$ cat src/rtl/counter_modn_param.sv
// counter_modn_param
//   WIDTH-bit counter with a run-time modulus M = LIMIT+1. Q always stays in
//   0..LIMIT. It can count up by 1, down by 1, down by STEP, or load D
//   (clamped to LIMIT).
//
//   CLK     in   clock; all state updates on the rising edge
//   RESET   in   asynchronous active-low reset
//   ENABLE  in   1 = apply MODO on this edge, 0 = hold
//   MODO    in   00 up +1, 01 down -1, 10 down -STEP, 11 load D
//   D       in   load value
//   LIMIT   in   terminal count
//   Q       out  registered count
//   RCO     out  registered one-cycle pulse, high with a wrapped Q value
//   LOAD    out  registered one-cycle pulse, high with a loaded Q value
module counter_modn_param #(
  parameter int unsigned WIDTH = 4,
  parameter int unsigned STEP  = 3
) (
  input  logic             CLK,
  input  logic             RESET,
  input  logic             ENABLE,
  input  logic [1:0]       MODO,
  input  logic [WIDTH-1:0] D,
  input  logic [WIDTH-1:0] LIMIT,
  output logic [WIDTH-1:0] Q,
  output logic             RCO,
  output logic             LOAD
);

  localparam logic [WIDTH:0] STEP_W = (WIDTH+1)'(STEP);
  localparam logic [WIDTH:0] ONE_W  = (WIDTH+1)'(1);

  logic [WIDTH-1:0] q_q, q_d;
  logic             rco_q, rco_d;
  logic             load_q, load_d;

  logic [WIDTH:0] q_w, m_w, k_w, sub_w, gap_w;

  // All decrement arithmetic is done one bit wider, so the top bit is a borrow.
  assign q_w   = {1'b0, q_q};
  assign m_w   = {1'b0, LIMIT} + ONE_W;
  assign k_w   = (MODO == 2'b10) ? STEP_W : ONE_W;
  assign sub_w = q_w - k_w;  // sub_w[WIDTH] set when Q < k
  assign gap_w = m_w - k_w;  // gap_w[WIDTH] set when k > M

  always_comb begin
    q_d    = q_q;
    rco_d  = 1'b0;
    load_d = 1'b0;
    if (ENABLE) begin
      unique case (MODO)
        2'b11: begin
          q_d    = (D > LIMIT) ? LIMIT : D;
          load_d = 1'b1;
        end
        2'b00: begin
          if (q_q > LIMIT) begin
            q_d = '0;
          end else if (q_q == LIMIT) begin
            q_d   = '0;
            rco_d = 1'b1;
          end else begin
            q_d = q_q + WIDTH'(1);
          end
        end
        default: begin
          if (q_q > LIMIT) begin
            q_d = LIMIT;
          end else if (!sub_w[WIDTH]) begin
            q_d = sub_w[WIDTH-1:0];
          end else if (!gap_w[WIDTH]) begin
            // Q < k <= M: Q + (M - k) < M, so the result always fits in WIDTH bits.
            q_d   = q_q + gap_w[WIDTH-1:0];
            rco_d = 1'b1;
          end else begin
            q_d   = '0;
            rco_d = 1'b1;
          end
        end
      endcase
    end
  end

  always_ff @(posedge CLK or negedge RESET) begin
    if (!RESET) begin
      q_q    <= '0;
      rco_q  <= 1'b0;
      load_q <= 1'b0;
    end else begin
      q_q    <= q_d;
      rco_q  <= rco_d;
      load_q <= load_d;
    end
  end

  assign Q    = q_q;
  assign RCO  = rco_q;
  assign LOAD = load_q;

endmodule
$ cat config.mk
export PLATFORM = asap7
export DESIGN_NAME = counter_modn_param
export DESIGN_NICKNAME = d
export VERILOG_FILES = /design/src/rtl/counter_modn_param.sv
export SDC_FILE = /design/constraint.sdc
export NUM_CORES = 1
export LEC_CHECK = 0
export BUFFER_PORTS_ARGS = -buffer_cell BUFx2_ASAP7_75t_R
export CAP_MARGIN = 20
export CORE_UTILIZATION = 46
export CORNER = BC
export CTS_CLUSTER_DIAMETER = 30
export DETAILED_ROUTE_END_ITERATION = 16
export GPL_ROUTABILITY_DRIVEN = 0
export GPL_TIMING_DRIVEN = 1
export PLACE_DENSITY = 0.78
export SETUP_SLACK_MARGIN = 5.0
export SYNTH_ARGS = -nofsm -noshare
export SYNTH_HDL_FRONTEND = slang
export SYNTH_SLANG_ARGS = --single-unit
$ cat constraint.sdc
# times in ps, capacitances in fF
create_clock -name CLK -period 300 [get_ports CLK]
set_input_delay 45 -clock CLK [delete_from_list [all_inputs] [get_ports CLK]]
set_output_delay 45 -clock CLK [all_outputs]
set_load 5 [all_outputs]
==> summary.json, run 1 <==
{
  "power_and_ir_drop": {
    "internal_power_mw": 0.1776,
    "power_per_cell_area_nw_per_um2": 19040,
    "peak_vdd_ir_uv": 7792,
    "leakage_nw": 10.01,
    "share_clk_of_total_power_pct": 7.0,
    "share_comb_of_total_power_pct": 76.1,
    "power_switching_mw": 0.1500,
    "sw_share_pct": 45.79,
    "seq_power_share_pct": 16.9
  },
  "cells_and_area": {
    "layout-drive-gt1-share_pct": 43.92,
    "final_cell_area_um2": 17.20,
    "final_core_utilization_pct": 56.73,
    "most-common-layout-cells": "BUFx2_ASAP7_75t_R, INVx1_ASAP7_75t_R",
    "antenna_cells_inserted": 0,
    "final_nets": 166,
    "leading_cell_type_in_the_layout_fill_and_taps_excluded": "BUFx2_ASAP7_75t_R",
    "area.growth.synth_to_final_pct": 15.68
  },
  "placement": {
    "post_dp_cell_area_um2": 16.99,
    "detailedPlace.worstSlack_ps": 32.38,
    "place.detailed.hpwl_um": 256.6,
    "io_buffer_count": 18
  },
  "synth": {
    "synthesis.instances": 125,
    "adder_cell_share_of_the_synthesized_area_pct": 5.980,
    "ys.flop_type": "DFFASRHQNx1_ASAP7_75t_R",
    "synth_xor_area_share_pct": 9.902,
    "yosys_register_bits": 6,
    "synth_sequential_area_ratio_pct": 15.29,
    "syn_avg_cell_area_um2": 0.1190,
    "mappedNetlistArea_um2": 14.87,
    "postSynth.asyncResetShare_pct": 100.0,
    "post-synth-top-area-cell": "DFFASRHQNx1_ASAP7_75t_R",
    "netlist_top_cells_area": "DFFASRHQNx1_ASAP7_75t_R, INVx1_ASAP7_75t_R, AO221x1_ASAP7_75t_R",
    "synth_compound_area_share_pct": 24.80,
    "synthesis.yosys.warnings": 1,
    "synth-simple-area-share_pct": 31.47,
    "yosys.area.top_type_share_pct": 15.29,
    "synth_comb_area_leader": "simple AND/OR/NAND/NOR gates",
    "yosysUniqueCellTypes": 39
  },
  "drt": {
    "detail_route.first_pass.iterations": 2,
    "vias_per_cell": 6.559,
    "drt-wirelength-per-cell_um": 1.606,
    "route.final.wire_length_um": 302,
    "drcViolationCount": 0,
    "drt_iter0_markers": 33,
    "route.vias.total": 1233,
    "drt.antenna.violating_nets": 0
  },
  "critical_path": {
    "critPathRequiredTime_ps": 312,
    "cp.buffers_inverters": 2,
    "critPathLaunch": "Q[0]",
    "timing.critical_path.slowest_stage_cell": "DFFASRHQNx1_ASAP7_75t_R",
    "r2r_cell_count": 8,
    "crit_cells": 8,
    "cp_cell_sequence": "BUFx3, FAx1, INVx1, AND3x1, AND2x2, AO221x1, AO32x1, OA31x2",
    "critical-path-top-delay-family": "flip-flops",
    "slowest_delay_ps": 60,
    "regToRegEndpoint": "Q[1]",
    "critPathLaunchType": "flip-flop",
    "critical_path.endpoint_type": "flip-flop",
    "cp_data_arrival_time_ps": 263,
    "rrSetupSlack_ps": 49,
    "cp_max_fo": 7,
    "setup.worst_path.class": "reg2reg",
    "critical_path.reg2reg.startpoint": "Q[0]"
  },
  "timing": {
    "fin_crit_sh_pct": 83.82,
    "clock.fmax_ghz": 3.977,
    "final.setup.worst_slack_ps": 48.53,
    "worst_slew_pin_slew_ps": 53.23,
    "hold_ws_ps": 14.45,
    "setup-tns-final_ps": 0,
    "slew_violations": 0,
    "final_hold_viol_count": 0,
    "final_setup_skew_ps": 1.112,
    "setup-violations-final": 0,
    "maxSlewHeadroom_pct": 83.37,
    "rsz0062_at_grt": "false",
    "post-route-min-period_ps": 251.5
  },
  "cts": {
    "clkSlewWorstSetupHoldPaths_ps": 9,
    "cts.hold.buffers_added": 0,
    "post-cts-setup-buffer-count": 0,
    "cts.sinks": 6,
    "cts-buffers-inserted": 3,
    "cts_repair_resize_count": 0,
    "clock_latency_ps": 26,
    "clockRootBuffer": "BUFx2_ASAP7_75t_R",
    "cts_htree_levels": 1,
    "cts_tree": "built",
    "cts_buffer_depth": 2
  },
  "floorplanning": {
    "placementRows": 20,
    "initial_core_utilization_pct": 49.04,
    "coreArea_um2": 30.33,
    "die-height_um": 7.685,
    "io-pin-count": 19,
    "die_w_um": 7.685,
    "die-area_um2": 59.06
  },
  "global_routing": {
    "first_global_vias": 1156,
    "grt_pass1_wl_um": 511,
    "grt-ovfl-total": 0,
    "gr-usage-all-layers_pct": 6.604,
    "maximum_number_of_pins_on_one_net_before_global_route_repair": 13
  },
  "job": {
    "drv_cap": 0
  },
  "worst_hold_path": {
    "worstHoldPathType": "in2async"
  },
  "outcome": {
    "run_status": "complete, no violations"
  }
}
## metrics by stage
| step | power (mW) | instances |
|---|---|---|
| 5_1_grt | 0.3400 | 188 |
| 3_3_place_gp | 0.3021 | 185 |
| 2_1_floorplan | 0.2770 | 130 |
| 3_5_place_dp | 0.3051 | 185 |
| 6_report | 0.3276 | 188 |
| 4_1_cts | 0.3282 | 188 |
## area by class of cell
class                           count  area, um^2
Multi-Input combinational cell     92       10.73
Tie cell                            6      0.2624
Fill cell                         189       13.12
Tap cell                           40       1.166
Sequential cell                     6       2.274
Inverter                           19      0.8894
Clock buffer                        3      0.2187
Timing Repair Buffer               22       1.662
## layer usage
metal,routed length [um],up-vias,global-route usage (%)
M3,156,85,14.47
M1,-,471,-
M7,0,-,0
M5,12,0,2.381
M2,105,664,13.55
M4,28,13,1.484
M6,0,0,0
## cells by family (layout without fill, tap and decap cells)
family | Yosys count | count (layout)
other | 1 | 6
DFF | 6 | 6
xor gates and xnor gates | 9 | 9
adders and majority gates | 5 | 5
AOI/OAI and AO/OA | 29 | 29
and+or+nand+nor | 49 | 49
buffers and inverters | 26 | 44
## synth_stat cells (2+ instances only)
master,count
OA21x2_ASAP7_75t_R,3
XOR2x2_ASAP7_75t_R,3
OR5x1_ASAP7_75t_R,2
FAx1_ASAP7_75t_R,3
XNOR2x2_ASAP7_75t_R,4
AO221x1_ASAP7_75t_R,5
BUFx6f_ASAP7_75t_R,5
AND2x2_ASAP7_75t_R,7
AND3x1_ASAP7_75t_R,7
OR2x4_ASAP7_75t_R,2
XNOR2x1_ASAP7_75t_R,2
AO21x1_ASAP7_75t_R,7
OAI21x1_ASAP7_75t_R,2
AND4x1_ASAP7_75t_R,3
OR4x1_ASAP7_75t_R,3
NAND2x1_ASAP7_75t_R,7
DFFASRHQNx1_ASAP7_75t_R,6
OR2x2_ASAP7_75t_R,6
INVx1_ASAP7_75t_R,17
AO221x2_ASAP7_75t_R,2
NOR2x1_ASAP7_75t_R,6
OA211x2_ASAP7_75t_R,4
AND5x1_ASAP7_75t_R,3
## worst max path at each step
stage / endpoint
finish: Q[1]
global route: Q[1]
CTS: Q[1]
detailed placement: Q[3]
global placement: Q[3]
floorplan: Q[3]
## registers in the layout (all words and copies together), names as in the netlist
register / count
Q: 4
LOAD: 1
RCO: 1
## power by group through the flow
stage / sequential [mW] / clock, mW / combinational, mW
final: 0.0552 / 0.0229 / 0.249
after global routing: 0.0562 / 0.0244 / 0.259
after CTS: 0.0554 / 0.0232 / 0.250
after detailed placement: 0.0559 / 0 / 0.249
after global placement: 0.0554 / 0 / 0.247
after floorplan: 0.0511 / 0 / 0.226
(Power assumes the default switching activity.)
==> run 2, diff against run 1 <==
--- a/config.mk
+++ b/config.mk
@@ -5,6 +5,7 @@
 export SDC_FILE = /design/constraint.sdc
 export NUM_CORES = 1
 export LEC_CHECK = 0
+export ABC_AREA = 1
 export BUFFER_PORTS_ARGS = -buffer_cell BUFx2_ASAP7_75t_R
 export CAP_MARGIN = 20
 export CORE_UTILIZATION = 46
@@ -13,7 +14,7 @@
 export DETAILED_ROUTE_END_ITERATION = 16
 export GPL_ROUTABILITY_DRIVEN = 0
 export GPL_TIMING_DRIVEN = 1
-export PLACE_DENSITY = 0.78
+export PLACE_DENSITY = 0.77
 export SETUP_SLACK_MARGIN = 5.0
 export SYNTH_ARGS = -nofsm -noshare
 export SYNTH_HDL_FRONTEND = slang
==> constraint.sdc (replaced) <==
# times in ps, capacitances in fF
create_clock -name CLK -period 250 [get_ports CLK]
set_input_delay 37.5 -clock CLK [delete_from_list [all_inputs] [get_ports CLK]]
set_output_delay 37.5 -clock CLK [all_outputs]
set_load 5 [all_outputs]
==> run 2 against run 1 <==
Compared with the run above:
- via count fell by 4.6%
- count of clock-buffer cells in the layout did not move
- worst setup slack got worse by 20 ps
- non-clock buffer count fell by 1
- wire length fell by 7.6%
- critical endpoint is now Q[3]
- highest routed layer unchanged
==> summary.json, run 2 <==
{
  "critical_path": {
    "critPathLaunchType": "flip-flop",
    "critPathRequiredTime": {"value": 262, "unit": "ps", "change": "-49 ps"},
    "cp_data_arrival_time": {"value": 233, "unit": "ps", "change": "-30 ps"},
    "setup.worst_path.class": "reg2reg",
    "cp_max_fo": {"value": 4, "change": "-3"},
    "critical_path.endpoint_type": "flip-flop"
  },
  "synth": {
    "postSynth.asyncResetShare": {"value": 100.0, "unit": "%", "change": "unchanged"},
    "synthesis.yosys.warnings": {"value": 1, "change": "unchanged"},
    "syn_avg_cell_area": {"value": 0.1129, "unit": "um^2", "change": "-5.1%"},
    "ys.flop_type": "DFFASRHQNx1_ASAP7_75t_R",
    "commonest_cells_post_synth": "NOR2x1_ASAP7_75t_R, INVx1_ASAP7_75t_R, NAND2x1_ASAP7_75t_R",
    "post-synth-top-area-cell": "DFFASRHQNx1_ASAP7_75t_R",
    "synthesis.instances": {"value": 149, "change": "+19%"},
    "netlist_top_cells_area": "DFFASRHQNx1_ASAP7_75t_R, NOR2x1_ASAP7_75t_R, AOI21x1_ASAP7_75t_R",
    "yosys_register_bits": {"value": 6, "change": "unchanged"},
    "synthMostInstantiatedCell": "NOR2x1_ASAP7_75t_R",
    "yosys.area.top_type_share": {"value": 13.52, "unit": "%", "change": "-1.8 points"},
    "mappedNetlistArea": {"value": 16.83, "unit": "um^2", "change": "+13%"},
    "synth_sequential_area_ratio": {"value": 13.52, "unit": "%", "change": "-1.8 points"},
    "yosysUniqueCellTypes": {"value": 26, "change": "-33%"}
  },
  "floorplanning": {
    "io-pin-count": {"value": 19, "change": "unchanged"},
    "initial_core_utilization": {"value": 47.26, "unit": "%", "change": "-1.8 points"},
    "coreArea": {"value": 35.60, "unit": "um^2", "change": "+17%"},
    "die-area": {"value": 64.75, "unit": "um^2", "change": "+9.6%"},
    "die_w": {"value": 8.047, "unit": "um", "change": "+4.7%"},
    "placementRows": {"value": 22, "change": "+10%"},
    "die-height": {"value": 8.047, "unit": "um", "change": "+4.7%"}
  },
  "cts": {
    "cts_repair_resize_count": {"value": 0, "change": "unchanged"},
    "clock_latency": {"value": 26, "unit": "ps", "change": "about the same"},
    "cts-buffers-inserted": {"value": 3, "change": "unchanged"},
    "cts_htree_levels": {"value": 1, "change": "unchanged"},
    "clkSlewWorstSetupHoldPaths": {"value": 10, "unit": "ps", "change": "about the same"},
    "clockRootBuffer": "BUFx2_ASAP7_75t_R",
    "cts.sinks": {"value": 6, "change": "unchanged"},
    "cts_tree": "built",
    "cts.hold.buffers_added": {"value": 0, "change": "unchanged"},
    "cts_buffer_depth": {"value": 2, "change": "unchanged"},
    "post-cts-setup-buffer-count": {"value": 0, "change": "unchanged"}
  },
  "cells_and_area": {
    "antenna_cells_inserted": {"value": 0, "change": "unchanged"},
    "leading_cell_type_in_the_layout_fill_and_taps_excluded": "NOR2x1_ASAP7_75t_R",
    "final_nets": {"value": 188, "change": "+13%"},
    "area.growth.synth_to_final_pct": 14.04,
    "layout-drive-gt1-share": {"value": 30.00, "unit": "%", "change": "-14 points"},
    "largest_register_ff_count": {"value": 4, "change": "unchanged"},
    "final_cell_count_no_fill": {"value": 214, "change": "+14%"},
    "most-common-layout-cells": "NOR2x1_ASAP7_75t_R, INVx1_ASAP7_75t_R, BUFx2_ASAP7_75t_R"
  },
  "drt": {
    "drt.antenna.violating_nets": {"value": 0, "change": "unchanged"},
    "route.vias.total": {"value": 1176, "change": "-4.6%"},
    "route.final.wire_length": {"value": 279, "unit": "um", "change": "-7.6%"},
    "drt_iter0_markers": {"value": 1, "change": "-97%"},
    "vias_per_cell": {"value": 5.495, "change": "-16%"},
    "detail_route.first_pass.iterations": {"value": 2, "change": "unchanged"},
    "drcViolationCount": {"value": 0, "change": "unchanged"},
    "drt-wirelength-per-cell": {"value": 1.304, "unit": "um", "change": "-19%"}
  },
  "timing": {
    "clock.fmax": {"value": 4.523, "unit": "GHz", "change": "+14%"},
    "setup-tns-final": {"value": 0, "unit": "ps", "change": "unchanged"},
    "final_hold_viol_count": {"value": 0, "change": "unchanged"},
    "fin_crit_sh": {"value": 88.44, "unit": "%", "change": "+4.6 points"},
    "rsz0062_at_grt": "false",
    "final_setup_skew": {"value": 1.328, "unit": "ps", "change": "+0.2155 ps"},
    "slew_violations": {"value": 0, "change": "unchanged"},
    "setup-violations-final": {"value": 0, "change": "unchanged"},
    "worst_slew_pin_slew": {"value": 64.10, "unit": "ps", "change": "+10.87 ps"},
    "post-route-min-period": {"value": 221.1, "unit": "ps", "change": "-30.38 ps"},
    "maxSlewHeadroom": {"value": 79.97, "unit": "%", "change": "-3.4 points"}
  },
  "power_and_ir_drop": {
    "peak_vdd_ir": {"value": 4190, "unit": "uV", "change": "-46%"},
    "power_per_cell_area": {"value": 22120, "unit": "nW/um^2", "change": "+16%"},
    "leakage": {"value": 10.86, "unit": "nW", "change": "+8.5%"},
    "power.total": {"value": 0.4245, "unit": "mW", "change": "+30%"}
  },
  "global_routing": {
    "grt-ovfl-total": {"value": 0, "change": "unchanged"},
    "gr-usage-all-layers": {"value": 5.990, "unit": "%", "change": "-0.61 points"},
    "maximum_number_of_pins_on_one_net_before_global_route_repair": {"value": 11, "change": "-2"},
    "first_global_vias": {"value": 1219, "change": "+5.4%"},
    "grt_pass1_wl": {"value": 513, "unit": "um", "change": "+0.39%"}
  },
  "worst_hold_path": {
    "worstHoldPathType": "in2async"
  },
  "placement": {
    "io_buffer_count": {"value": 18, "change": "unchanged"},
    "placedCellCount": {"value": 211, "change": "+14%"},
    "place.detailed.hpwl": {"value": 258.1, "unit": "um", "change": "+0.58%"}
  },
  "job": {
    "drv_cap": {"value": 0, "change": "unchanged"}
  },
  "outcome": {
    "run_status": "complete, no violations"
  }
}
-- run 2: changes by cell type in the layout (fill, tap and decap cells not counted), sizes merged, moves of 7 or more --
cell   change
AO221      -7
OAI21     +12
AOI21     +14
NOR2      +21
NAND2     +13
OR2        -8
-- run 2: layer usage --
metal | wire length, um | global-route usage (%) | share of wire (%)
M2 | 98 | 12.42 | 35
M3 | 148 | 13.02 | 53
M4 | 24 | 1.825 | 8.6
M5 | 7 | 1.652 | 2.5
M6 | 0 | 0 | 0
M7 | 0 | 0 | 0
-- run 2: per-stage QoR --
| stage | util (%) | area (um^2) | hold slack [ps] | setup slack [ps] |
|---|---|---|---|---|
| 4_1_cts | 53.89 | 19.19 | 5.631 | 27.41 |
| 3_5_place_dp | 53.28 | 18.97 | 41.16 | 6.949 |
| 5_1_grt | 53.89 | 19.19 | 5.149 | 18.89 |
| 2_1_floorplan | - | 17.04 | 20.60 | 15.26 |
| 6_report | 53.89 | 19.19 | 5.769 | 28.91 |
| 3_3_place_gp | 53.28 | 18.97 | 40.59 | 9.511 |
-- run 2: layout make-up --
cell class / count / area, um^2
clock buffer: 3 / 0.2187
fill: 204 / 16.42
inverter: 25 / 1.181
multi-input combinational: 109 / 12.39
sequential: 6 / 2.274
tap: 44 / 1.283
tie: 6 / 0.2624
timing repair buffer: 21 / 1.575
-- run 2: where the power goes --
| part | internal [mW] | switching [mW] |
|---|---|---|
| combinational | 0.136 | 0.193 |
| clock | 0.0159 | 0.0126 |
| sequential | 0.0442 | 0.0229 |
| total | 0.196 | 0.228 |
-- run 2: worst paths after layout --
| path | startpoint | endpoint | slack [ps] | depth (start not counted) |
|---|---|---|---|---|
| worst max register to register | Q[1] | Q[3] | 29 | 9 |
| worst max-delay path | Q[1] | Q[3] | 29 | 9 |
| min in group CLK | MODO[0] | LOAD | 27 | 2 |
| max in group asynchronous | RESET | LOAD | 233 | 1 |
| worst min register to register | Q[1] | Q[1] | 80 | 3 |
| worst min-delay path | RESET | Q[3] | 6 | 1 |
-- run 2: cells by family (layout without fill, tap and decap cells) --
logic type | count (synthesis) | after routing | synth area share, %
AO/OA/AOI/OAI | 33 | 33 | 22.53
XOR/XNOR | 13 | 13 | 12.82
adder cells (fa/ha/maj) | 3 | 3 | 3.640
buffers and inverters | 33 | 49 | 12.56
flip-flops | 6 | 6 | 13.52
other | 1 | 6 | 0.2600
AND/OR/NAND/NOR | 60 | 60 | 34.66
-- run 2: critical path, stage by stage (launching register included) --
cell                     delay [ps]
DFFASRHQNx1_ASAP7_75t_R          56
INVx1_ASAP7_75t_R                23
FAx1_ASAP7_75t_R                 20
INVx1_ASAP7_75t_R                14
FAx1_ASAP7_75t_R                 24
XOR2x1_ASAP7_75t_R               20
XOR2x2_ASAP7_75t_R               21
OAI21x1_ASAP7_75t_R               9
NAND2x1_ASAP7_75t_R               8
AOI21x1_ASAP7_75t_R               9
==> run 3, diff against run 2 <==
==> constraint.sdc (replaced) <==
# times in ps, capacitances in fF
create_clock -name CLK -period 230 [get_ports CLK]
set_input_delay 34.5 -clock CLK [delete_from_list [all_inputs] [get_ports CLK]]
set_output_delay 34.5 -clock CLK [all_outputs]
set_load 5 [all_outputs]
==> run 3 against run 2 <==
Compared with the run above:
- register-to-register slack got worse by 13 ps
- critical endpoint unchanged
- die area unchanged
- count of clock-buffer cells in the layout unchanged
- highest routed layer unchanged
- total power increased by 11%
- largest cell class unchanged
- via count decreased by 0.26%
==> summary.json, run 3 (synthesis gave the netlist of run 2 again) <==
{
  "power_and_ir_drop": {
    "seq_power_share": {"value": 15.2, "unit": "%", "change": "-0.6 points"},
    "sw_share": {"value": 53.28, "unit": "%", "change": "-0.49 points"},
    "power_per_cell_area": {"value": 23830, "unit": "nW/um^2", "change": "+7.7%"},
    "peak_vdd_ir": {"value": 5544, "unit": "uV", "change": "+32%"},
    "internal_power": {"value": 0.2203, "unit": "mW", "change": "+12%"},
    "share_comb_of_total_power": {"value": 78.3, "unit": "%", "change": "+0.8 points"},
    "power.total": {"value": 0.4715, "unit": "mW", "change": "+11%"},
    "leakage": {"value": 11.41, "unit": "nW", "change": "+5.0%"},
    "power_switching": {"value": 0.2512, "unit": "mW", "change": "+10%"},
    "share_clk_of_total_power": {"value": 6.5, "unit": "%", "change": "-0.2 points"}
  },
  "floorplanning": {
    "coreArea": {"value": 35.60, "unit": "um^2", "change": "unchanged"},
    "initial_core_utilization": {"value": 47.26, "unit": "%", "change": "unchanged"},
    "die-area": {"value": 64.75, "unit": "um^2", "change": "unchanged"},
    "die_w": {"value": 8.047, "unit": "um", "change": "unchanged"},
    "placementRows": {"value": 22, "change": "unchanged"},
    "die-height": {"value": 8.047, "unit": "um", "change": "unchanged"},
    "io-pin-count": {"value": 19, "change": "unchanged"}
  },
  "cts": {
    "cts-buffers-inserted": {"value": 3, "change": "unchanged"},
    "cts_tree": "built",
    "clockRootBuffer": "BUFx2_ASAP7_75t_R",
    "cts.sinks": {"value": 6, "change": "unchanged"},
    "cts_htree_levels": {"value": 1, "change": "unchanged"},
    "cts_buffer_depth": {"value": 2, "change": "unchanged"},
    "clkSlewWorstSetupHoldPaths": {"value": 9, "unit": "ps", "change": "about the same"},
    "cts.hold.buffers_added": {"value": 0, "change": "unchanged"},
    "clock_latency": {"value": 26, "unit": "ps", "change": "about the same"},
    "cts_repair_resize_count": {"value": 0, "change": "unchanged"},
    "post-cts-setup-buffer-count": {"value": 0, "change": "unchanged"}
  },
  "cells_and_area": {
    "fill_cells": {"value": 207, "change": "+1.5%"},
    "largest_register_ff_count": {"value": 4, "change": "unchanged"},
    "layout-drive-gt1-share": {"value": 32.95, "unit": "%", "change": "+3.0 points"},
    "area.growth.synth_to_final_pct": 17.59,
    "leading_cell_type_in_the_layout_fill_and_taps_excluded": "NOR2x1_ASAP7_75t_R",
    "final_cell_count_no_fill": {"value": 220, "change": "+2.8%"},
    "final_core_utilization": {"value": 55.57, "unit": "%", "change": "+1.7 points"},
    "antenna_cells_inserted": {"value": 0, "change": "unchanged"},
    "final_nets": {"value": 194, "change": "+3.2%"},
    "most-common-layout-cells": "NOR2x1_ASAP7_75t_R, BUFx2_ASAP7_75t_R, INVx1_ASAP7_75t_R"
  },
  "timing": {
    "worst_slew_pin_slew": {"value": 65.53, "unit": "ps", "change": "+1.437 ps"},
    "final_setup_skew": {"value": 1.198, "unit": "ps", "change": "-0.1294 ps"},
    "final_hold_viol_count": {"value": 0, "change": "unchanged"},
    "post-route-min-period": {"value": 213.7, "unit": "ps", "change": "-7.386 ps"},
    "setup-tns-final": {"value": 0, "unit": "ps", "change": "unchanged"},
    "slew_violations": {"value": 0, "change": "unchanged"},
    "setup-violations-final": {"value": 0, "change": "unchanged"},
    "rsz0062_at_grt": "false",
    "clock.fmax": {"value": 4.679, "unit": "GHz", "change": "+3.5%"},
    "fin_crit_sh": {"value": 92.91, "unit": "%", "change": "+4.5 points"},
    "maxSlewHeadroom": {"value": 79.52, "unit": "%", "change": "-0.45 points"}
  },
  "global_routing": {
    "grt_pass1_wl": {"value": 513, "unit": "um", "change": "unchanged"},
    "maximum_number_of_pins_on_one_net_before_global_route_repair": {"value": 11, "change": "unchanged"},
    "grt-ovfl-total": {"value": 0, "change": "unchanged"},
    "globalRoutem3Util": {"value": 13.74, "unit": "%", "change": "+0.73 points"},
    "globalRoutem4Util": {"value": 1.573, "unit": "%", "change": "-0.25 points"},
    "grtUsagem2": {"value": 11.77, "unit": "%", "change": "-0.65 points"},
    "top_usage_layer_grt": "M3",
    "gr-usage-all-layers": {"value": 5.937, "unit": "%", "change": "-0.053 points"},
    "first_global_vias": {"value": 1247, "change": "+2.3%"}
  },
  "critical_path": {
    "critical_path.endpoint_type": "flip-flop",
    "cp_data_arrival_time": {"value": 226, "unit": "ps", "change": "-8 ps"},
    "critPathLaunchType": "flip-flop",
    "setup.worst_path.class": "reg2reg",
    "cp_max_fo": {"value": 4, "change": "unchanged"},
    "critPathRequiredTime": {"value": 242, "unit": "ps", "change": "-20 ps"}
  },
  "worst_hold_path": {
    "worstHoldPathType": "in2async"
  },
  "drt": {
    "detail_route.wirelength.m2": {"value": 107, "unit": "um", "change": "+9.2%"},
    "drt-wirelength-per-cell": {"value": 1.323, "unit": "um", "change": "+1.5%"},
    "drt.antenna.violating_nets": {"value": 0, "change": "unchanged"},
    "detail_route.first_pass.iterations": {"value": 2, "change": "unchanged"},
    "vias_per_cell": {"value": 5.332, "change": "-3.0%"},
    "drcViolationCount": {"value": 0, "change": "unchanged"},
    "route.final.wire_length": {"value": 291, "unit": "um", "change": "+4.3%"},
    "route.vias.total": {"value": 1173, "change": "-0.26%"},
    "drt_iter0_markers": {"value": 1, "change": "unchanged"},
    "m4RoutedLength": {"value": 19, "unit": "um", "change": "-21%"},
    "wl_m3": {"value": 156, "unit": "um", "change": "+5.4%"}
  },
  "placement": {
    "place.detailed.hpwl": {"value": 265.3, "unit": "um", "change": "+2.8%"},
    "io_buffer_count": {"value": 18, "change": "unchanged"},
    "placedCellCount": {"value": 217, "change": "+2.8%"}
  },
  "outcome": {
    "run_status": "complete, no violations"
  },
  "job": {
    "drv_cap": {"value": 0, "change": "unchanged"}
  }
}
run 3: changes by cell type in the layout (fill, tap and decap cells not counted):
cell / change
INVx1_ASAP7_75t_R: -1
BUFx6f_ASAP7_75t_R: +1
BUFx3_ASAP7_75t_R: +5
INVx2_ASAP7_75t_R: +1
run 3: layout make-up:
class                      instances  area (um^2)  share of cell area, %
clock buffer                       3       0.2187                  1.105
inverter                          25        1.196                  6.043
multi-input combinational        109        12.39                  62.64
sequential                         6        2.274                  11.50
tap                               44        1.283                  6.485
tie                                6       0.2624                  1.326
timing repair buffer              27        2.158                  10.91
run 3: worst paths after layout:
| kind | end | cells after the start | slack [ps] | startpoint |
|---|---|---|---|---|
| hold reg to reg | Q[1] | 3 | 72 | Q[1] |
| setup reg to reg | Q[3] | 9 | 16 | Q[1] |
| hold / removal | Q[3] | 1 | 3 | RESET |
| setup / recovery | Q[3] | 9 | 16 | Q[1] |
| min in group CLK | LOAD | 2 | 25 | MODO[1] |
| max in group asynchronous | Q[1] | 1 | 215 | RESET |
run 3: per-stage QoR:
stage	cell area, um^2	hold WS (ps)	setup WS (ps)
final	19.79	3.294	16.30
after CTS	19.79	3.443	15.86
after global routing	19.79	3.037	8.611
after detailed placement	19.57	38.26	-3.757
after floorplan	17.06	17.60	8.537
after global placement	19.57	37.90	-0.9066
run 3: worst max-delay path: stages, from the launching register on:
cell and delay [ps]:
DFFASRHQNx1_ASAP7_75t_R 58, INVx2_ASAP7_75t_R 16, FAx1_ASAP7_75t_R 18, INVx1_ASAP7_75t_R 14, FAx1_ASAP7_75t_R 25, XOR2x1_ASAP7_75t_R 20
XOR2x2_ASAP7_75t_R 22, OAI21x1_ASAP7_75t_R 9, NAND2x1_ASAP7_75t_R 8, AOI21x1_ASAP7_75t_R 9
run 3: per-layer routing:
metal	vias up	share of wire, %
M1	492	-
M7	-	0
M5	0	2.4
M2	634	37
M3	37	54
M4	10	6.5
M6	0	0
run 3: power by group through the flow:
stage,clock network [mW],logic (mW),registers (mW)
floorplan,0,0.352,0.0565
finish,0.0306,0.369,0.0715
CTS,0.0307,0.371,0.0716
global route,0.0318,0.386,0.0728
detailed placement,0,0.370,0.0720
global placement,0,0.365,0.0719
